This design was run with a modified .lib file in place of the original IHP SG13G2 PDK's. Gate delays, capacitances and power were changed (see the excerpt below), so these are not the results of the original IHP SG13G2. The PDK's .lef, .gds and wire RC files are unchanged.

File: src/rtl/seq1010_pkg.sv
// rtl/seq1010_pkg.sv - detector state encoding and next-state function for the shared 1010 detector
package seq1010_pkg;

   typedef enum logic [2:0] {
      S_IDLE = 3'd0,
      S_1    = 3'd1,
      S_10   = 3'd2,
      S_101  = 3'd3,
      S_DET  = 3'd4
   } det_state_t;

   localparam logic [3:0] PATTERN = 4'b1010;

   // Unused encodings fall into the default arm and behave exactly like S_IDLE.
   function automatic det_state_t det_next(input det_state_t s, input logic b);
      det_state_t n;
      case (s)
         S_IDLE:  n = b ? S_1   : S_IDLE;
         S_1:     n = b ? S_1   : S_10;
         S_10:    n = b ? S_101 : S_IDLE;
         S_101:   n = b ? S_1   : S_DET;
         S_DET:   n = b ? S_101 : S_IDLE;
         default: n = b ? S_1   : S_IDLE;
      endcase
      return n;
   endfunction

endpackage

File: src/rtl/seq1010_share_ctrl_rr_arbiter.sv
// rtl/seq1010_share_ctrl_rr_arbiter.sv - round-robin one-hot arbiter searching upward from ptr with wrap
module rr_arbiter #(
   parameter int N  = 4,
   parameter int IW = 2
) (
   input  logic [N-1:0]  req,
   input  logic [IW-1:0] ptr,
   output logic [N-1:0]  gnt,
   output logic [IW-1:0] gnt_idx
);

   always_comb begin
      int   v_idx;
      logic v_found;
      v_idx   = 0;
      v_found = 1'b0;
      gnt     = '0;
      gnt_idx = '0;
      for (int k = 0; k < N; k++) begin
         v_idx = int'(ptr) + k;
         if (v_idx >= N) v_idx = v_idx - N;
         if (!v_found && req[v_idx]) begin
            v_found      = 1'b1;
            gnt[v_idx]   = 1'b1;
            gnt_idx      = IW'(v_idx);
         end
      end
   end

endmodule

File: src/rtl/seq1010_share_ctrl.sv
// rtl/seq1010_share_ctrl.sv - one 1010 detector time-shared across NCH serial channels
// Per-channel detector state and saturating match counters are saved/restored around each grant.
module seq1010_share_ctrl
   import seq1010_pkg::*;
#(
   parameter int   NCH   = 4,
   parameter int   CNT_W = 8,
   localparam int  CH_W  = (NCH > 1) ? $clog2(NCH) : 1
) (
   input  logic             clk,
   input  logic             reset,
   input  logic             en,
   input  logic [NCH-1:0]   ch_valid,
   input  logic [NCH-1:0]   ch_bit,
   output logic [NCH-1:0]   ch_ready,
   input  logic [NCH-1:0]   ch_clear,
   output logic             det_valid,
   output logic [CH_W-1:0]  det_ch,
   input  logic [CH_W-1:0]  cnt_sel,
   output logic [CNT_W-1:0] cnt_out,
   output logic             busy
);

   logic [2:0]       r_st  [NCH];
   logic [CNT_W-1:0] r_cnt [NCH];
   logic [CH_W-1:0]  r_rr_ptr;
   logic             r_det_valid;
   logic [CH_W-1:0]  r_det_ch;
   logic             r_busy;

   logic [NCH-1:0]   w_elig;
   logic [NCH-1:0]   w_gnt;
   logic [CH_W-1:0]  w_gnt_idx;
   logic             w_accept;
   det_state_t       w_next;
   logic [CH_W-1:0]  w_ptr_next;

   // A channel being cleared sits out arbitration for that cycle.
   assign w_elig = ch_valid & ~ch_clear & {NCH{en}};

   rr_arbiter #(
      .N  (NCH),
      .IW (CH_W)
   ) u_arb (
      .req     (w_elig),
      .ptr     (r_rr_ptr),
      .gnt     (w_gnt),
      .gnt_idx (w_gnt_idx)
   );

   assign ch_ready   = w_gnt;
   assign w_accept   = |w_gnt;
   assign w_next     = det_next(det_state_t'(r_st[w_gnt_idx]), ch_bit[w_gnt_idx]);
   assign w_ptr_next = (w_gnt_idx == CH_W'(NCH - 1)) ? '0 : w_gnt_idx + CH_W'(1);

   always_ff @(posedge clk or negedge reset) begin
      if (!reset) begin
         for (int i = 0; i < NCH; i++) begin
            r_st[i]  <= S_IDLE;
            r_cnt[i] <= '0;
         end
         r_rr_ptr    <= '0;
         r_det_valid <= 1'b0;
         r_det_ch    <= '0;
         r_busy      <= 1'b0;
      end else begin
         r_det_valid <= 1'b0;
         r_busy      <= w_accept;
         if (w_accept) begin
            r_st[w_gnt_idx] <= w_next;
            r_rr_ptr        <= w_ptr_next;
            if (w_next == S_DET) begin
               r_det_valid <= 1'b1;
               r_det_ch    <= w_gnt_idx;
               if (r_cnt[w_gnt_idx] != '1)
                  r_cnt[w_gnt_idx] <= r_cnt[w_gnt_idx] + CNT_W'(1);
            end
         end
         for (int i = 0; i < NCH; i++) begin
            if (ch_clear[i]) begin
               r_st[i]  <= S_IDLE;
               r_cnt[i] <= '0;
            end
         end
      end
   end

   assign det_valid = r_det_valid;
   assign det_ch    = r_det_ch;
   assign busy      = r_busy;
   assign cnt_out   = r_cnt[cnt_sel];

endmodule

File: config.mk
export PLATFORM = ihp-sg13g2
export DESIGN_NAME = seq1010_share_ctrl
export DESIGN_NICKNAME = d
export VERILOG_FILES = /design/src/rtl/seq1010_pkg.sv /design/src/rtl/seq1010_share_ctrl_rr_arbiter.sv /design/src/rtl/seq1010_share_ctrl.sv
export SDC_FILE = /design/constraint.sdc
export NUM_CORES = 1
export LEC_CHECK = 0
export BUFFER_PORTS_ARGS = -buffer_cell sg13g2_buf_2
export CAP_MARGIN = 10
export CORE_AREA = 20 20 136 139
export DETAILED_ROUTE_END_ITERATION = 6
export DIE_AREA = 0 0 156 159
export GPL_ROUTABILITY_DRIVEN = 0
export LIB_FILES = /design/modified/sg13g2_stdcell_typ_1p20V_25C.lib
export PLACE_DENSITY = 0.71
export SYNTH_ARGS = -nofsm -noshare
export SYNTH_HDL_FRONTEND = slang
export SYNTH_SLANG_ARGS = --single-unit
File: constraint.sdc
create_clock -name clk -period 2.2 [get_ports clk]
set_input_delay 0.22 -clock clk [delete_from_list [all_inputs] [get_ports clk]]
set_output_delay 0.22 -clock clk [all_outputs]
set_load 0.05 [all_outputs]
File: ihp-sg13g2_excerpts/config.mk
# From ihp-sg13g2/config.mk (excerpt)
# A value set with ?= is a default, which the design's own settings replace.
export DONT_USE_CELLS += \
sg13g2_lgcp_1 \
sg13g2_sighold \
sg13g2_slgcp_1 \
sg13g2_dfrbp_2
export CORE_MARGIN ?= 17.5
export PLACE_DENSITY ?= 0.65
export MIN_ROUTING_LAYER    ?= Metal2
export MAX_ROUTING_LAYER    ?= Metal5
File: ihp-sg13g2_excerpts/tech.lef
# From ihp-sg13g2/lef/sg13g2_tech.lef (excerpt)
LAYER Metal1
  TYPE ROUTING ;
  DIRECTION HORIZONTAL ;
  PITCH 0.42 ;
  WIDTH 0.16 ;
END Metal1
LAYER Metal2
  TYPE ROUTING ;
  DIRECTION VERTICAL ;
  PITCH 0.48 ;
  WIDTH 0.20 ;
END Metal2
LAYER Metal3
  TYPE ROUTING ;
  DIRECTION HORIZONTAL ;
  PITCH 0.42 ;
  WIDTH 0.20 ;
END Metal3
LAYER Metal4
  TYPE ROUTING ;
  DIRECTION VERTICAL ;
  PITCH 0.48 ;
  WIDTH 0.20 ;
END Metal4
LAYER Metal5
  TYPE ROUTING ;
  DIRECTION HORIZONTAL ;
  PITCH 0.42 ;
  WIDTH 0.20 ;
END Metal5
# From ihp-sg13g2/lef/sg13g2_stdcell.lef (excerpt)
SITE CoreSite
  CLASS CORE ;
  SIZE 0.48 BY 3.78 ;
END CoreSite
File: ihp-sg13g2_excerpts/setRC.tcl
# From ihp-sg13g2/setRC.tcl (excerpt)
# kohm/um and pF/um, for estimates until the routed wires are extracted.
set_layer_rc -layer Metal2 -resistance 2.53519E-03 -capacitance 1.69121E-04
set_layer_rc -layer Metal3 -resistance 1.54329E-03 -capacitance 1.82832E-04
set_layer_rc -layer Metal4 -resistance 6.31424E-04 -capacitance 1.66454E-04
set_layer_rc -layer Metal5 -resistance 6.84051E-04 -capacitance 8.57431E-05
set_wire_rc -signal -resistance 2.07259E-03 -capacitance 1.73072E-04
set_wire_rc -clock -resistance 2.48603E-03 -capacitance 1.44812E-04
File: ihp-sg13g2_excerpts/modified/cells.lib
/* modified .lib (not the original values) */
/* An excerpt, not the whole library; the values are the modified ones that the flow read. Cells:
   for some kinds of gate, the type with the most total area after synthesis (run 1). It also covers
   part of the worst setup path after synthesis (run 1). Some of that path's arcs have their delay
   table, with only the index points near the path's slews and loads. Where several tables fit an
   arc's edges, the slowest sets its delay; tables that set no delay on this path are left out.
   Further tables are examples, with their first few index points only. Everything else is left out.
   */
/* /design/modified/sg13g2_stdcell_typ_1p20V_25C.lib (modified) */
library (sg13g2_stdcell_typ_1p20V_25C) {
  delay_model : table_lookup;
  capacitive_load_unit (1,pf);
  leakage_power_unit : "1pW";
  time_unit : "1ns";
  voltage_unit : "1V";
  input_threshold_pct_fall : 50;
  input_threshold_pct_rise : 50;
  nom_voltage : 1.2;
  output_threshold_pct_fall : 50;
  output_threshold_pct_rise : 50;
  slew_lower_threshold_pct_fall : 20;
  slew_lower_threshold_pct_rise : 20;
  slew_upper_threshold_pct_fall : 80;
  slew_upper_threshold_pct_rise : 80;
  power_lut_template (POWER_7x7ds1) {
    variable_1 : input_transition_time;
    variable_2 : total_output_net_capacitance;
  }
  lu_table_template (TIMING_DELAY_7x7ds1) {
    variable_1 : input_net_transition;
    variable_2 : total_output_net_capacitance;
  }
  power_lut_template (passive_POWER_7x1ds1) {
    variable_1 : input_transition_time;
  }
  cell (sg13g2_a21o_1) {
    area : 12.7008;
    cell_leakage_power : 72.8162;
    pin (X) {
      direction : "output";
      function : "((A1*A2)+B1)";
      internal_power () {
        related_pin : "B1";
        rise_power (POWER_7x7ds1) {
          index_1 ("0.0186, 0.0966, 0.174");
          index_2 ("0.001, 0.0234");
          values ( \
            "0.00472872, 0.00504358", \
            "0.00445935, 0.00472656", \
            "0.00446471, 0.00464266" \
          );
        }
      }
    }
    pin (A1) {
      direction : "input";
      capacitance : 0.00385896;
    }
    pin (A2) {
      direction : "input";
      capacitance : 0.00398642;
    }
    pin (B1) {
      direction : "input";
      capacitance : 0.00373691;
    }
  }
  cell (sg13g2_a21oi_2) {
    area : 14.5152;
    pin (Y) {
      direction : "output";
      function : "!((A1*A2)+B1)";
      timing () {
        related_pin : "A1";
        timing_sense : negative_unate;
        timing_type : combinational;
        cell_fall (TIMING_DELAY_7x7ds1) {
          index_1 ("0.174, 0.3294");
          index_2 ("0.001, 0.0468, 0.078");
          values ( \
            "0.0532391, 0.140243, 0.185374", \
            "0.0686057, 0.178772, 0.231361" \
          );
        }
      }
    }
    pin (A1) {
      direction : "input";
      capacitance : 0.00825452;
    }
    pin (A2) {
      direction : "input";
      capacitance : 0.008634;
    }
    pin (B1) {
      direction : "input";
      capacitance : 0.00800896;
    }
  }
  cell (sg13g2_and4_1) {
    area : 14.5152;
    cell_leakage_power : 94.1836;
    pin (X) {
      direction : "output";
      function : "(A*B*C*D)";
      timing () {
        related_pin : "A";
        timing_sense : positive_unate;
        timing_type : combinational;
        cell_rise (TIMING_DELAY_7x7ds1) {
          index_1 ("0.0186, 0.0966");
          index_2 ("0.001, 0.0234, 0.039");
          values ( \
            "0.12061, 0.208449, 0.256751", \
            "0.152492, 0.241058, 0.289274" \
          );
        }
      }
    }
    pin (A) {
      direction : "input";
      capacitance : 0.00277263;
    }
    pin (B) {
      direction : "input";
      capacitance : 0.00292007;
    }
    pin (C) {
      direction : "input";
      capacitance : 0.00291469;
    }
    pin (D) {
      direction : "input";
      capacitance : 0.00292401;
    }
  }
  cell (sg13g2_buf_2) {
    area : 9.072;
    cell_leakage_power : 121.635;
    pin (X) {
      direction : "output";
      function : "A";
    }
    pin (A) {
      direction : "input";
      capacitance : 0.00358839;
    }
  }
  cell (sg13g2_buf_4) {
    area : 14.5152;
    pin (X) {
      direction : "output";
      function : "A";
      timing () {
        related_pin : "A";
        timing_sense : positive_unate;
        timing_type : combinational;
        cell_fall (TIMING_DELAY_7x7ds1) {
          index_1 ("0.0186, 0.0966");
          index_2 ("0.001, 0.0936");
          values ( \
            "0.0387157, 0.0785205", \
            "0.061904, 0.102334" \
          );
        }
      }
    }
    pin (A) {
      direction : "input";
      capacitance : 0.00507195;
    }
  }
  cell (sg13g2_dfrbpq_1) {
    area : 48.9888;
    cell_leakage_power : 362.466;
    pin (Q) {
      direction : "output";
      function : "IQ";
      timing () {
        related_pin : "CLK";
        timing_sense : non_unate;
        timing_type : rising_edge;
        cell_rise (TIMING_DELAY_7x7ds1) {
          index_1 ("0.0186, 0.0966, 0.174");
          index_2 ("0.001, 0.0234");
          values ( \
            "0.132865, 0.188323", \
            "0.164801, 0.220747", \
            "0.186619, 0.242462" \
          );
        }
      }
    }
    pin (CLK) {
      direction : "input";
      capacitance : 0.00379446;
      internal_power () {
        rise_power (passive_POWER_7x1ds1) {
          index_1 ("0.0186, 0.0966");
          values ( \
            "0.0123724, 0.0119398" \
          );
        }
      }
    }
    pin (D) {
      direction : "input";
      capacitance : 0.00194488;
    }
    pin (RESET_B) {
      direction : "input";
      capacitance : 0.00696872;
    }
    ff (IQ,IQN) {
      clear : "RESET_B'";
      clocked_on : "CLK";
      next_state : "D";
    }
  }
  cell (sg13g2_inv_1) {
    area : 5.4432;
    cell_leakage_power : 57.9629;
    pin (Y) {
      direction : "output";
      function : "!(A)";
      timing () {
        related_pin : "A";
        timing_sense : negative_unate;
        timing_type : combinational;
        cell_rise (TIMING_DELAY_7x7ds1) {
          index_1 ("0.0186, 0.0966");
          index_2 ("0.001, 0.0234, 0.039");
          values ( \
            "0.0187139, 0.0772562, 0.116605", \
            "0.0362484, 0.115915, 0.156831" \
          );
        }
      }
    }
    pin (A) {
      direction : "input";
      capacitance : 0.00278143;
    }
  }
  cell (sg13g2_mux2_1) {
    area : 18.144;
    cell_leakage_power : 142.877;
    pin (X) {
      direction : "output";
      function : "(!S*A0)+(S*A1)";
      timing () {
        related_pin : "S";
        timing_sense : negative_unate;
        timing_type : combinational;
        when : "(A0 * !A1)";
        cell_fall (TIMING_DELAY_7x7ds1) {
          index_1 ("0.0186, 0.0966");
          index_2 ("0.001, 0.0234, 0.039");
          values ( \
            "0.145537, 0.214918, 0.252852", \
            "0.180592, 0.249897, 0.287958" \
          );
        }
      }
      internal_power () {
        related_pin : "S";
        rise_power (POWER_7x7ds1) {
          index_1 ("0.0186, 0.0966, 0.174");
          index_2 ("0.001, 0.0234, 0.039");
          values ( \
            "0.008986, 0.0093628, 0.00939002", \
            "0.00889558, 0.00925326, 0.00931108", \
            "0.00886469, 0.00915228, 0.00921327" \
          );
        }
      }
    }
    pin (A0) {
      direction : "input";
      capacitance : 0.00272494;
    }
    pin (A1) {
      direction : "input";
      capacitance : 0.00282692;
    }
    pin (S) {
      direction : "input";
      capacitance : 0.0049493;
    }
  }
  cell (sg13g2_nand2_1) {
    area : 7.2576;
    cell_leakage_power : 78.8082;
    pin (Y) {
      direction : "output";
      function : "!(A*B)";
    }
    pin (A) {
      direction : "input";
      capacitance : 0.00424232;
    }
    pin (B) {
      direction : "input";
      capacitance : 0.00437784;
    }
  }
  cell (sg13g2_nand3_1) {
    area : 9.072;
    pin (Y) {
      direction : "output";
      function : "!(A*B*C)";
      timing () {
        related_pin : "C";
        timing_sense : negative_unate;
        timing_type : combinational;
        cell_rise (TIMING_DELAY_7x7ds1) {
          index_1 ("0.0186, 0.0966");
          index_2 ("0.001, 0.0234");
          values ( \
            "0.0225984, 0.0690438", \
            "0.0444626, 0.100506" \
          );
        }
      }
    }
    pin (A) {
      direction : "input";
      capacitance : 0.00423326;
    }
    pin (B) {
      direction : "input";
      capacitance : 0.00442395;
    }
    pin (C) {
      direction : "input";
      capacitance : 0.00437938;
    }
  }
  cell (sg13g2_nor2_1) {
    area : 7.2576;
    cell_leakage_power : 84.582;
    pin (Y) {
      direction : "output";
      function : "!(A+B)";
    }
    pin (A) {
      direction : "input";
      capacitance : 0.0040441;
    }
    pin (B) {
      direction : "input";
      capacitance : 0.00388235;
    }
  }
  cell (sg13g2_nor2b_2) {
    area : 12.7008;
    pin (Y) {
      direction : "output";
      function : "!(A+!B_N)";
      timing () {
        related_pin : "A";
        timing_sense : negative_unate;
        timing_type : combinational;
        cell_rise (TIMING_DELAY_7x7ds1) {
          index_1 ("0.0186, 0.0966");
          index_2 ("0.001, 0.0468");
          values ( \
            "0.0184331, 0.100151", \
            "0.0307832, 0.121346" \
          );
        }
      }
    }
    pin (A) {
      direction : "input";
      capacitance : 0.00754329;
    }
    pin (B_N) {
      direction : "input";
      capacitance : 0.00356503;
    }
  }
  cell (sg13g2_o21ai_1) {
    area : 9.072;
    cell_leakage_power : 58.2544;
    pin (Y) {
      direction : "output";
      function : "!((A1+A2)*B1)";
      timing () {
        related_pin : "A1";
        timing_sense : negative_unate;
        timing_type : combinational;
        cell_rise (TIMING_DELAY_7x7ds1) {
          index_1 ("0.0186, 0.0966, 0.174");
          index_2 ("0.001, 0.0234, 0.039");
          values ( \
            "0.051468, 0.172193, 0.254858", \
            "0.0734182, 0.197145, 0.280027", \
            "0.0876907, 0.218499, 0.301685" \
          );
        }
      }
    }
    pin (A1) {
      direction : "input";
      capacitance : 0.00485503;
    }
    pin (A2) {
      direction : "input";
      capacitance : 0.00481046;
    }
    pin (B1) {
      direction : "input";
      capacitance : 0.00462187;
    }
  }
  cell (sg13g2_or3_1) {
    area : 12.7008;
    cell_leakage_power : 92.6615;
    pin (X) {
      direction : "output";
      function : "(A+B+C)";
      timing () {
        related_pin : "A";
        timing_sense : positive_unate;
        timing_type : combinational;
        cell_rise (TIMING_DELAY_7x7ds1) {
          index_1 ("0.0186, 0.0966");
          index_2 ("0.001, 0.0234");
          values ( \
            "0.0445439, 0.0912159", \
            "0.072755, 0.119699" \
          );
        }
      }
    }
    pin (A) {
      direction : "input";
      capacitance : 0.0035541;
    }
    pin (B) {
      direction : "input";
      capacitance : 0.00346285;
    }
    pin (C) {
      direction : "input";
      capacitance : 0.00329222;
    }
  }
  cell (sg13g2_xnor2_1) {
    area : 14.5152;
    cell_leakage_power : 97.3835;
    pin (Y) {
      direction : "output";
      function : "!(A^B)";
      timing () {
        related_pin : "A";
        timing_sense : non_unate;
        timing_type : combinational;
        cell_rise (TIMING_DELAY_7x7ds1) {
          index_1 ("0.0186, 0.0966, 0.174");
          index_2 ("0.001, 0.0234");
          values ( \
            "0.0473246, 0.162181", \
            "0.0712859, 0.190167", \
            "0.0861711, 0.214339" \
          );
        }
      }
    }
    pin (A) {
      direction : "input";
      capacitance : 0.00764563;
    }
    pin (B) {
      direction : "input";
      capacitance : 0.0069201;
    }
  }
}
(results with the modified .lib)
; Word level (Yosys, flattened, before mapping)
; Index checks and enable logic that the tools add are counted.
[classes]
addsub = 9
n_mux = 72
n_eq_ne = 7
n_lt_le_gt_ge = 16
reduce_logical = 30
bitwise_logic = 8
[ops]
columns = op, count
row1 = $mux 32, 7
row2 = $ge 32x1->1 const B, 4
row3 = $lt 32x4->1 const B, 4
row4 = $ge 32x4->1 const B, 3
row5 = $sub 32x4->32 const B, 3
row6 = $mux 8, 9
row7 = $bmux 8 s2, 2
row8 = $bwmux 32, 1
row9 = $mux 3, 8
row10 = $reduce_bool 2->1, 12
row11 = $mux 1, 19
row12 = $demux 8 s2, 1
row13 = $mux 4, 4
row14 = $mux 2, 7
row15 = $bwmux 12, 1
row16 = $mux 12, 1
row17 = $or 4x4->4, 3
row18 = $reduce_and 3->1, 4
row19 = $bmux 1 s2, 5
row20 = $pmux 3 s3, 1
row21 = $add 8x1->8 const B, 1
row22 = $and 4x4->4, 2
row23 = $demux 1 s2, 4
row24 = $logic_and 1x1->1, 8
row25 = 21 further kinds, 28
[totals]
output_inout_bits = 16
in_bits = 17
register_bits = 50
word_cells = 154

; Longest topological paths before layout
; Gate-level depths: netlist (run 1).
[logic_depth]
depth_word = 27
mapped_depth = 16

; Modules after synthesis
; From an unflattened synthesis (run 1), not the netlist that was laid out.
[hier_totals]
hier_cells = 317
hier_area_um2 = 5778.8
[by_module_without_submodules]
columns = module, cells_each, instances, area_per_inst_um2
row1 = seq1010_share_ctrl, 284, 1, 5434.1
row2 = rr_arbiter, 33, 1, 344.7

; Least setup slack after synthesis (run 1)
; Ideal clock, no wire load.
[synth_timing]
path_kind = input to register
startpoint = input port ch_clear[2]
endpoint = register r_cnt[26] in the netlist's numbering
path_buffers = 5
t_required_ns = 2.095
path_slack_ns = 0.692
cell_stages = 14
arrival_time_ns = 1.404
path_cell_list = buf_8 > nor2b_2 > buf_8 > nand4_1 > a21o_1 > buf_4 > nand3_1 > buf_4 > buf_8 > a221oi_1 > nor4_2 > a21oi_2 > nor2_2 > mux2_1
[synth_via]
elab_chain_len = 26
elab_cells_between_ends = 72
[synth_rtl]
columns = element, line_no
row1 = from (decl), seq1010_share_ctrl.sv:16  ; input logic [NCH-1:0] ch_clear,
row2 = $not 4->4 (*), seq1010_share_ctrl.sv:39  ; assign w_elig = ch_valid & ~ch_clear & {NCH{en}};
row3 = $and 4x4->4 (*) (2 in a row), seq1010_share_ctrl.sv:39
row4 = $bmux 1 s2, seq1010_share_ctrl_rr_arbiter.sv:22  ; if (!v_found && req[v_idx]) begin
row5 = $mux 1 (not written as such) (2 in a row), seq1010_share_ctrl_rr_arbiter.sv:22
row6 = $mux 1, seq1010_share_ctrl_rr_arbiter.sv:22
row7 = $logic_not 1->1, seq1010_share_ctrl_rr_arbiter.sv:22
row8 = $logic_and 1x1->1, seq1010_share_ctrl_rr_arbiter.sv:22
row9 = $mux 1, seq1010_share_ctrl_rr_arbiter.sv:22
row10 = [... 7 more ...], n/a
row11 = $bmux 8 s2 (tied with other cells), "seq1010_share_ctrl.sv:75, seq1010_share_ctrl.sv:76"
row12 = $mux 8 (not written as such) (tied with other cells) (2 in a row), "seq1010_share_ctrl.sv:75, seq1010_share_ctrl.sv:76"
row13 = $add 8x1->8 (tied with other cells), seq1010_share_ctrl.sv:76  ; r_cnt[w_gnt_idx] <= r_cnt[w_gnt_idx] + CNT_W'(1);
row14 = $bwmux 32 or $reduce_or 2->1 (tied branches), n/a
row15 = $mux 32 or $pmux 3 s3 (tied branches), "seq1010_share_ctrl.sv:75, seq1010_pkg.sv:17"
row16 = $mux 32 or $eq 3x3->1 (tied branches), seq1010_share_ctrl.sv:72  ; if (w_next == S_DET) begin
row17 = $mux 32 or $reduce_bool 2->1 (tied branches), n/a
row18 = $mux 8 or $reduce_and 3->1 (tied branches), n/a
row19 = "to (signal, indexed assignment)", seq1010_share_ctrl.sv:76
row20 = to (decl), seq1010_share_ctrl.sv:25  ; logic [CNT_W-1:0] r_cnt [NCH];
; Every way passes the cells marked *; elsewhere a longest branch is shown, timed or not. The select of a mux whose other input is x is not followed.
; A chain may end at the register's enable or synchronous reset.

; Worst setup path after layout (run 1)
[layout_timing]
startpoint = register r_rr_ptr[0]
endpoint = register r_st[1] in the netlist's numbering
[layout_via]
elab_chain_len = 25
elab_cells_between_ends = 91
[layout_rtl]
columns = element, line_no
row1 = from (decl), seq1010_share_ctrl.sv:26  ; logic [CH_W-1:0] r_rr_ptr;
row2 = from (signal assigned), seq1010_share_ctrl.sv:71  ; r_rr_ptr <= w_ptr_next;
row3 = branches (longest 25 deep; another with $sub 32x4->32), n/a
row4 = "to (signal, indexed assignment)", seq1010_share_ctrl.sv:70  ; r_st[w_gnt_idx] <= w_next;
row5 = to (decl), seq1010_share_ctrl.sv:24  ; logic [2:0] r_st [NCH];
; Several ways; the timed one is not identified. The select of a mux whose other input is x is not followed.

; The excerpt's cells in the synthesized netlist (run 1)
[synth_cell_usage]
columns = cell_type, count, area_um2
row1 = dfrbpq_1, 50, 2449.4
row2 = mux2_1, 43, 780.2
row3 = a21o_1, 24, 304.8
row4 = nor2_1, 33, 239.5
row5 = nand2_1, 29, 210.5
row6 = o21ai_1, 19, 172.4
row7 = inv_1, 22, 119.8
row8 = buf_2, 12, 108.9
row9 = and4_1, 7, 101.6
row10 = xnor2_1, 7, 101.6
row11 = nand3_1, 10, 90.7
row12 = buf_4, 6, 87.1
row13 = nor2b_2, 4, 50.8
row14 = or3_1, 2, 25.4
row15 = a21oi_2, 1, 14.5
row16 = types not in the excerpt (21), 140, 1734.5
row17 = total, 409, 6591.6

; Cell delays on the worst setup path before layout (run 1)
; Ideal clock, no wire load.
[synth_path_start]
path_kind = input to register
port_arrival_ns = 0.2200
[synth_path_arcs]
columns = cell_type, pins, edges, input_transition_ns, fanout, output_load_pF, cell_delay_ns, t_out_ns
row1 = buf_8, A -> X, fall -> fall, 0.0000, 9, 0.0416, 0.0424, 0.2624
row2 = nor2b_2, A -> Y, fall -> rise, 0.0189, 1, 0.0119, 0.0380, 0.3004
row3 = buf_8, A -> X, rise -> rise, 0.0404, 9, 0.0390, 0.0504, 0.3508
row4 = nand4_1, D -> Y, rise -> fall, 0.0208, 3, 0.0124, 0.1253, 0.4762
row5 = a21o_1, A1 -> X, fall -> fall, 0.1233, 1, 0.0049, 0.0924, 0.5686
row6 = buf_4, A -> X, fall -> fall, 0.0223, 8, 0.0312, 0.0528, 0.6214
row7 = nand3_1, C -> Y, fall -> rise, 0.0238, 1, 0.0053, 0.0331, 0.6545
row8 = buf_4, A -> X, rise -> rise, 0.0303, 5, 0.0298, 0.0624, 0.7169
row9 = buf_8, A -> X, rise -> rise, 0.0290, 10, 0.0470, 0.0490, 0.7659
row10 = a221oi_1, A1 -> Y, rise -> fall, 0.0230, 2, 0.0118, 0.0672, 0.8331
row11 = nor4_2, A -> Y, fall -> rise, 0.0763, 7, 0.0365, 0.2061, 1.0392
row12 = a21oi_2, A1 -> Y, rise -> fall, 0.2171, 4, 0.0229, 0.1022, 1.1414
row13 = nor2_2, B -> Y, fall -> rise, 0.0762, 6, 0.0290, 0.0846, 1.2260
row14 = mux2_1, S -> X, rise -> fall, 0.0840, 1, 0.0020, 0.1779, 1.4039
[synth_path_end]
arrival_time_ns = 1.4039
t_required_ns = 2.0954
path_slack_ns = 0.6915

(results with the modified .lib)
==> results of run 1 <==
## final cells by class
| class | instances | area, sq um | share of cell area |
|---|---|---|---|
| repair buffers | 63 | 515 | 0.0741 |
| multi-input cells | 308 | 3680 | 0.530 |
| clock buffers | 15 | 185 | 0.0266 |
| flip-flops and latches | 50 | 2450 | 0.352 |
| inverters | 22 | 120 | 0.0172 |
## layer usage
layer | part of all wire | up-vias
Metal1 | - | 1584
Metal2 | 0.51 | 1511
Metal3 | 0.43 | 119
Metal4 | 0.059 | 0
Metal5 | 0 | -
## cells in the mapped netlist, types with 3 or more instances
master,n
sg13g2_and2_1,10
sg13g2_a21o_1,24
sg13g2_buf_8,4
sg13g2_inv_1,22
sg13g2_nor2b_1,16
sg13g2_nor2b_2,4
sg13g2_buf_4,6
sg13g2_mux2_1,43
sg13g2_nand3b_1,4
sg13g2_xnor2_1,7
sg13g2_nor3_1,22
sg13g2_mux4_1,9
sg13g2_nand3_1,10
sg13g2_nand2b_1,9
sg13g2_nor2_2,3
sg13g2_nor2_1,33
sg13g2_buf_2,12
sg13g2_a221oi_1,8
sg13g2_and4_1,7
sg13g2_a21oi_1,23
sg13g2_dfrbpq_1,50
sg13g2_o21ai_1,19
sg13g2_nand2_1,29
sg13g2_and3_1,6
sg13g2_buf_1,7
sg13g2_nand4_1,8
## sequential cells by signal (all words and copies together), names as in the netlist
| signal | count |
|---|---|
| det_valid | 1 |
| r_rr_ptr | 2 |
| r_st | 12 |
| det_ch | 2 |
| busy | 1 |
| r_cnt | 32 |
## layout by cell type, fill, tap and decap left out, drive strengths merged
master / synthesis / layout
and4: 7 / 7
or3: 2 / 2
mux2: 43 / 43
nor2b: 20 / 20
xnor2: 7 / 7
nor4: 3 / 3
a221oi: 8 / 8
or2: 1 / 1
nand3b: 4 / 4
nor3: 22 / 22
nor2: 36 / 36
inv: 22 / 22
a21oi: 24 / 24
and3: 6 / 6
and2: 10 / 10
mux4: 9 / 9
nand3: 10 / 10
dfrbpq: 50 / 50
a22oi: 2 / 2
a21o: 25 / 25
o21ai: 19 / 19
nand2b: 10 / 10
nand2: 29 / 29
or4: 1 / 1
xor2: 2 / 2
nand4: 8 / 8
buf: 29 / 78
## power by group through the flow
stage               clock [W]  sequential [W]  combinational [W]
floorplan                   0         0.00154           0.000583
finish               0.000481         0.00152           0.000743
detailed placement          0         0.00154           0.000734
CTS                  0.000493         0.00152           0.000735
global route         0.000527         0.00153           0.000794
global placement            0         0.00154           0.000725
## stage by stage
stage / utilization / hold WS (ps)
finish: 0.530 / 206
global route: 0.530 / 197
CTS: 0.530 / 198
detailed placement: 0.516 / 245
global placement: 0.516 / 239
floorplan: - / 239
## cell families after synthesis
| logic type | after synthesis |
|---|---|
| AOI/OAI and AO/OA | 78 |
| xor gates and xnor gates | 9 |
| buffers and inverters | 51 |
| DFF | 50 |
| muxes | 52 |
| and+or+nand+nor | 169 |
## worst paths after layout
path	to	slack (ps)	cells past startpoint
worst max-delay path	r_st[1]$_DFFE_PN0P_	190	11
worst min-delay path	r_cnt[24]$_DFFE_PN0P_	210	2
worst max register to register	r_st[1]$_DFFE_PN0P_	190	11
worst min register to register	det_ch[1]$_DFFE_PN0P_	250	2
max in group asynchronous	r_st[2]$_DFFE_PN0P_	1480	4
min in group asynchronous	r_cnt[26]$_DFFE_PN0P_	220	1
==> results.toml, run 1 <==
[global_routing]
antenna_violations_before_repair = 0
gr-usage-metal2 = 0.202
grt_pass1_wl_mm = 22.1
grtUsageTotal = 0.0788
via_count_of_the_first_global_routing_pass = 3292
metal3_routing_resource_usage_after_global_routing = 0.119
grtUsagemetal4 = 0.00289
grt_most_used_layer = "Metal2"
grt_remaining_overflow = 0
grt_max_degree = 9

[synth]
yosys-mux-area-fraction = 0.170
ys_types = 36
synthesis.nets = 426
warning_count_from_the_yosys_run = 1
xor_xnor_share_of_the_synthesized_area = 0.0198
combinational_family_with_the_most_area_after_synthesis = "simple AND/OR/NAND/NOR gates"
dominantRegCellSynth = "sg13g2_dfrbpq_1"
post_synthesis_sequential_area_ratio = 0.372
avgSynthCellArea_sq_um = 16.1
netlist.top_cell.by_area = "sg13g2_dfrbpq_1"
synth-simple-area-share = 0.239
post_synth_main_area_contributors = "sg13g2_dfrbpq_1 37%, sg13g2_mux2_1 12%, sg13g2_mux4_1 5.2%"
synthesis.area_sq_um = 6590
synth_compound_area_frac = 0.129
ys_ff_latch = 50
post-synth-top-area-fraction = 0.372
syn-instance-count = 409

[floorplanning]
tapCellCount = 0
fp-row-count = 30
initial_cell_density_of_the_core = 0.502
die_height_um = 159
top_level_ports = 33
chipWidth_um = 156
dieArea_sq_um = 24800
core_region_sq_um = 13100

[run_status]
outcome = "finished, final reports clean"

[timing]
rsz0062_at_grt = "no"
max_clock_freq_mhz = 497
finalSetupViolations = 0
max-slew-margin-rel = 0.882
max_slew.worst_pin.slew_ps = 296
final.setup.tns_ps = 0
layout_setup_ws_ps = 186
layout_min_cycle_time_ps = 2010
hold_viol_final = 0
drv_fanout = 0
timing_max_transition_violations_final = 0
post-route-period-util = 0.915
fin_worst_skew_ps = 7.65

[critical_path]
slowest_stage = "sg13g2_nand3_1"
cp_cell_sequence = "inv_1 -> a221oi_1 -> nand3_1 -> nand3_1 -> buf_1 -> buf_1 -> mux2_1 -> mux2_1 -> xnor2_1 -> o21ai_1 -> mux2_1"
cp_slowest_stage_delay_ps = 260
cp_class = "reg2reg"
startpoint_of_the_most_critical_setup_path = "r_rr_ptr[0]$_DFFE_PN0P_"
cell_occurring_most_often_along_the_worst_timing_path = "sg13g2_mux2_1"
path_delay_family = "multiplexers"
startpoint_class_of_the_critical_path = "flip-flop"
critical_path.n_buffers_inverters = 3
crit-reg2reg-launch = "r_rr_ptr[0]$_DFFE_PN0P_"
crit_path_max_fanout = 8
crit_required_ps = 2250
critical_path.endpoint_type = "flip-flop"
crit_arrival_ps = 2070

[routing]
metal3_length_mm = 6.15
wl_metal4_um = 842
final_antenna_net_count = 0
wire_per_inst_um = 31.2
detail_route.vias_per_cell = 7.02
vias = 3214
drcViolationCount = 0
drt_first_pass_iters = 5
drt_iter0_drc = 239
wl_mm = 14.3
length_of_routed_wiring_on_metal2_mm = 7.28

[clocking]
postCtsHoldBufs = 0
cts_tree = "built"
cts_inserted_buffers = 9
clkLatencyLatePin_ps = 150
cts-htree-levels = 3
cts_max_path_buffers = 2
post_cts.resized_instances = 0
cts-root-buf = "sg13g2_buf_4"
cts_num_sinks = 50
cts.repair_timing.setup_buffer_count = 0
clkTransAtPathRegs_ps = 40

[final_layout]
diodes = 0
syn_to_final_growth_pct = 5.45
n_fill_cell = 741
stdcell_count = 458
final_nets = 471
postLayoutCellArea_sq_um = 6950
share_of_cells_above_drive_strength_1 = 0.129

[power_and_ir_drop]
internal_portion_of_total_power_w = 0.00195
power.clock.fraction = 0.175
leakage_nw = 265
p_switching_w = 0.000798
cellPowerDensity_nw_per_um2 = 395
switching_share = 0.290
power_after_layout_w = 0.00275
peakVddDrop_uv = 4940
combinational_fraction_of_design_power = 0.270
fraction_of_power_consumed_by_sequential_logic = 0.554

[worst_hold_path]
hold_class = "in2reg"
hold_path.startpoint = "ch_clear[0]"

[run]
maxCapViolations = 0

[placed_design]
dp_hpwl_mm = 11.2
placedCellCount = 443
pre_cts_slack_ps = 176
port_buffers = 32
placed_area_sq_um = 6770
No activity file was read; power rests on OpenSTA's default activity.
==> inputs of run 2 (changes only) <==
--- a/config.mk
+++ b/config.mk
@@ -7,12 +7,12 @@
 export LEC_CHECK = 0
 export BUFFER_PORTS_ARGS = -buffer_cell sg13g2_buf_2
 export CAP_MARGIN = 10
-export CORE_AREA = 20 20 136 139
+export CORE_AREA = 20 20 150 153
 export DETAILED_ROUTE_END_ITERATION = 6
-export DIE_AREA = 0 0 156 159
+export DIE_AREA = 0 0 170 173
 export GPL_ROUTABILITY_DRIVEN = 0
 export LIB_FILES = /design/modified/sg13g2_stdcell_typ_1p20V_25C.lib
-export PLACE_DENSITY = 0.71
+export PLACE_DENSITY = 0.59
 export SYNTH_ARGS = -nofsm -noshare
 export SYNTH_HDL_FRONTEND = slang
 export SYNTH_SLANG_ARGS = --single-unit
(results with the modified .lib)
==> results.toml, run 2 (synthesized netlist as in run 1, its figures left out) <==
[critical_path]
critical_path.endpoint_type = "flip-flop"
cell_occurring_most_often_along_the_worst_timing_path = "sg13g2_mux2_1"
path_delay_family = "multiplexers"
slowest_stage = "sg13g2_dfrbpq_1"
crit_required_ps = 2260
startpoint_of_the_most_critical_setup_path = "r_rr_ptr[0]$_DFFE_PN0P_"
crit-reg2reg-launch = "r_rr_ptr[0]$_DFFE_PN0P_"
cp_slowest_stage_delay_ps = 200
crit_arrival_ps = 1970
startpoint_class_of_the_critical_path = "flip-flop"
crit_path_max_fanout = 8
cp_class = "reg2reg"
cp_cell_sequence = "buf_1 -> nor2_1 -> nand3_1 -> a21o_1 -> nand3_1 -> buf_1 -> buf_2 -> mux2_1 -> mux2_1 -> xnor2_1 -> o21ai_1 -> mux2_1"
critical_path.n_buffers_inverters = 3

[run]
maxCapViolations = 0

[power_and_ir_drop]
peakVddDrop_uv = 3210
cellPowerDensity_nw_per_um2 = 395
leakage_nw = 396
power_after_layout_w = 0.00274

[placed_design]
port_buffers = 32
dp_hpwl_mm = 11.3
pre_cts_slack_ps = 208

[final_layout]
utilization_after_layout = 0.418
mostFrequentLayoutCells = "50 x sg13g2_dfrbpq_1, 43 x sg13g2_mux2_1, 40 x sg13g2_buf_2, 33 x sg13g2_nor2_1"
n_fill_cell = 1060
layout_commonest_cell = "sg13g2_dfrbpq_1"
syn_to_final_growth_pct = 5.51
max_flop_register = "r_cnt"
share_of_cells_above_drive_strength_1 = 0.133
diodes = 0
final_nets = 471
max_ffs_per_register = 32
layout_top_registers = "r_cnt x32, r_st x12"

[global_routing]
grt_pass1_wl_mm = 22.4
grt_max_degree = 9
via_count_of_the_first_global_routing_pass = 3284
grt_remaining_overflow = 0
grtUsageTotal = 0.0674
antenna_violations_before_repair = 0

[routing]
wire_per_inst_um = 31.6
vias = 3198
drt_first_pass_iters = 4
drcViolationCount = 0
wl_mm = 14.5
drt_iter0_drc = 186
final_antenna_net_count = 0
detail_route.vias_per_cell = 6.98

[clocking]
cts_inserted_buffers = 9
cts_num_sinks = 50
clkTransAtPathRegs_ps = 40
postCtsHoldBufs = 0
clkLatencyLatePin_ps = 150
cts_tree = "built"
cts-htree-levels = 3
cts.repair_timing.setup_buffer_count = 0
cts-root-buf = "sg13g2_buf_4"
post_cts.resized_instances = 0
cts_max_path_buffers = 2

[run_status]
outcome = "finished, final reports clean"

[floorplanning]
tapCellCount = 0
chipWidth_um = 170
fp-row-count = 34
top_level_ports = 33
core_region_sq_um = 16700
dieArea_sq_um = 29400
die_height_um = 173
initial_cell_density_of_the_core = 0.396

[timing]
rsz0062_at_grt = "no"
max_clock_freq_mhz = 522
final.setup.tns_ps = 0
max_slew.worst_pin.slew_ps = 314
timing_max_transition_violations_final = 0
fin_worst_skew_ps = 6.19
layout_min_cycle_time_ps = 1920
finalSetupViolations = 0
hold_viol_final = 0
post-route-period-util = 0.871
fin_hold_ws_ps = 187
max-slew-margin-rel = 0.875
layout_setup_ws_ps = 283
drv_fanout = 0

[worst_hold_path]
hold_class = "in2reg"
hold_path.startpoint = "ch_clear[0]"
[run 2: changes by cell type in the layout (fill, tap and decap cells not counted)]
cell / before / now
sg13g2_buf_2: 38 / 40
sg13g2_buf_1: 31 / 29
[run 2: area by class of cell]
cell class              count  area (sq um)  share of cell area
multi-input cells         308          3680               0.529
flip-flops and latches     50          2450               0.352
repair buffers             63           519              0.0746
clock buffers              15           185              0.0266
inverters                  22           120              0.0172
[run 2: path summary, 6_finish.rpt]
path,endpoint,slack (ps),depth (start not counted)
min in group asynchronous,r_cnt[10]$_DFFE_PN0P_,250,1
hold / removal,r_cnt[24]$_DFFE_PN0P_,190,2
hold reg to reg,det_ch[1]$_DFFE_PN0P_,240,2
max in group asynchronous,r_st[0]$_DFFE_PN0P_,1380,4
setup reg to reg,r_st[4]$_DFFE_PN0P_,280,12
setup / recovery,r_st[4]$_DFFE_PN0P_,280,12
[run 2: power by group]
part,internal (W),switching [W]
logic,0.000251,0.000484
registers,0.00148,0.0000488
clock network,0.000219,0.000262
total,0.00195,0.000794
[run 2: through the flow]
step	cell area [sq um]	cells
final	6950	458
after global routing	6950	458
after CTS	6950	458
after detailed placement	6770	443
after global placement	6770	443
after floorplan	6590	409
[run 2: routing by layer]
layer / routed length, um / up-vias / track usage
Metal4: 861 / 0 / 0.000457
Metal2: 6990 / 1490 / 0.167
Metal5: 0 / - / 0
Metal1: - / 1590 / -
Metal3: 6630 / 118 / 0.108
==> inputs of run 3 (changes only) <==
--- a/config.mk
+++ b/config.mk
@@ -7,12 +7,13 @@
 export LEC_CHECK = 0
 export BUFFER_PORTS_ARGS = -buffer_cell sg13g2_buf_2
 export CAP_MARGIN = 10
-export CORE_AREA = 20 20 150 153
+export CORE_AREA = 20 20 136 139
 export DETAILED_ROUTE_END_ITERATION = 6
-export DIE_AREA = 0 0 170 173
+export DIE_AREA = 0 0 156 159
 export GPL_ROUTABILITY_DRIVEN = 0
 export LIB_FILES = /design/modified/sg13g2_stdcell_typ_1p20V_25C.lib
-export PLACE_DENSITY = 0.59
+export MAX_ROUTING_LAYER = Metal4
+export PLACE_DENSITY = 0.71
 export SYNTH_ARGS = -nofsm -noshare
 export SYNTH_HDL_FRONTEND = slang
 export SYNTH_SLANG_ARGS = --single-unit
(results with the modified .lib)
==> results.toml, run 3 (synthesized netlist as in run 1, its figures left out) <==
[run_status]
outcome = "finished, final reports clean"

[power_and_ir_drop]
combinational_fraction_of_design_power = 0.270
internal_portion_of_total_power_w = 0.00195
fraction_of_power_consumed_by_sequential_logic = 0.555
p_switching_w = 0.000798
peakVddDrop_uv = 4960
power_after_layout_w = 0.00275
switching_share = 0.291
power.clock.fraction = 0.175
cellPowerDensity_nw_per_um2 = 395
leakage_nw = 265

[clocking]
post_cts.resized_instances = 0
cts_num_sinks = 50
cts.repair_timing.setup_buffer_count = 0
cts-root-buf = "sg13g2_buf_4"
cts_max_path_buffers = 2
cts_tree = "built"
cts-htree-levels = 3
clkLatencyLatePin_ps = 150
clkTransAtPathRegs_ps = 30
cts_inserted_buffers = 9
postCtsHoldBufs = 0

[routing]
drt_first_pass_iters = 5
length_of_routed_wiring_on_metal2_mm = 7.32
wl_mm = 14.3
top_signal_layer_used = "Metal4"
wire_per_inst_um = 31.2
vias = 3228
final_antenna_net_count = 0
drt_iter0_drc = 223
metal3_length_mm = 6.07
drcViolationCount = 0
wl_metal4_um = 885
detail_route.vias_per_cell = 7.05

[floorplanning]
dieArea_sq_um = 24800
tapCellCount = 0
core_region_sq_um = 13100
initial_cell_density_of_the_core = 0.502
top_level_ports = 33
chipWidth_um = 156
die_height_um = 159
fp-row-count = 30

[timing]
drv_fanout = 0
max_slew.worst_pin.slew_ps = 290
post-route-period-util = 0.926
timing_max_transition_violations_final = 0
max_clock_freq_mhz = 491
layout_min_cycle_time_ps = 2040
fin_worst_skew_ps = 7.97
finalSetupViolations = 0
max-slew-margin-rel = 0.884
rsz0062_at_grt = "no"
final.setup.tns_ps = 0
hold_viol_final = 0

[final_layout]
syn_to_final_growth_pct = 5.45
max_ffs_per_register = 32
share_of_cells_above_drive_strength_1 = 0.129
final_nets = 471
layout_commonest_cell = "sg13g2_dfrbpq_1"
max_flop_register = "r_cnt"
diodes = 0
layout_top_registers = "r_cnt x32, r_st x12"
mostFrequentLayoutCells = "50 x sg13g2_dfrbpq_1, 43 x sg13g2_mux2_1, 38 x sg13g2_buf_2, 33 x sg13g2_nor2_1, 31 x sg13g2_buf_1"

[critical_path]
critical_path.endpoint_type = "flip-flop"
cp_class = "reg2reg"
startpoint_class_of_the_critical_path = "flip-flop"
crit_path_max_fanout = 8
crit_required_ps = 2250
crit_arrival_ps = 2090

[global_routing]
grtUsageTotal = 0.109
antenna_violations_before_repair = 0
grt_pass1_wl_mm = 22.2
grt_max_degree = 9
via_count_of_the_first_global_routing_pass = 3291
grt_remaining_overflow = 0

[worst_hold_path]
hold_class = "in2reg"

[placed_design]
dp_hpwl_mm = 11.2
port_buffers = 32

[run]
maxCapViolations = 0
==> run 3: critical path, stage by stage (launching register included) <==
cell and delay, ps:
sg13g2_dfrbpq_1 220, sg13g2_inv_1 120, sg13g2_a221oi_1 160, sg13g2_nand3_1 260, sg13g2_nand3_1 130, sg13g2_buf_1 110, sg13g2_buf_1 130, sg13g2_mux2_1 210
sg13g2_mux2_1 160, sg13g2_xnor2_1 100, sg13g2_o21ai_1 170, sg13g2_mux2_1 160
==> run 3: metrics by stage <==
stage          setup WS (ps)  cell area [sq um]  hold WS (ps)   util  instances
5_1_grt                 45.3               6950           196  0.530        458
3_3_place_gp             277               6770           239  0.516        443
4_1_cts                  208               6950           198  0.530        458
6_report                 164               6950           206  0.530        458
3_5_place_dp             176               6770           245  0.516        443
2_1_floorplan            692               6590           239      -        409
==> run 3: worst paths after layout <==
path | cells after the start | from | slack (ps) | to
worst max-delay path | 11 | r_rr_ptr[0]$_DFFE_PN0P_ | 160 | r_st[4]$_DFFE_PN0P_
worst min-delay path | 2 | ch_clear[0] | 210 | r_cnt[24]$_DFFE_PN0P_
worst max register to register | 11 | r_rr_ptr[0]$_DFFE_PN0P_ | 160 | r_st[4]$_DFFE_PN0P_
worst min register to register | 2 | det_ch[1]$_DFFE_PN0P_ | 250 | det_ch[1]$_DFFE_PN0P_
max in group asynchronous | 4 | reset | 1480 | r_st[2]$_DFFE_PN0P_
min in group asynchronous | 1 | reset | 220 | r_cnt[26]$_DFFE_PN0P_
==> run 3: layout make-up <==
type	count	area, sq um
Fill cell	741	6170
Timing Repair Buffer	63	515
Inverter	22	120
Sequential cell	50	2450
Clock buffer	15	185
Multi-Input combinational cell	308	3680
==> run 3: power groups by stage <==
stage                     clock, W  sequential (W)  combinational [W]
final                     0.000482         0.00152           0.000742
after global placement           0         0.00154           0.000725
after detailed placement         0         0.00154           0.000734
after CTS                 0.000493         0.00152           0.000735
after floorplan                  0         0.00154           0.000583
after global routing      0.000528         0.00153           0.000794
==> run 3: metal layers <==
metal,vias up,track usage
Metal3,140,0.119
Metal5,-,-
Metal2,1505,0.203
Metal4,0,0.00289
Metal1,1583,-
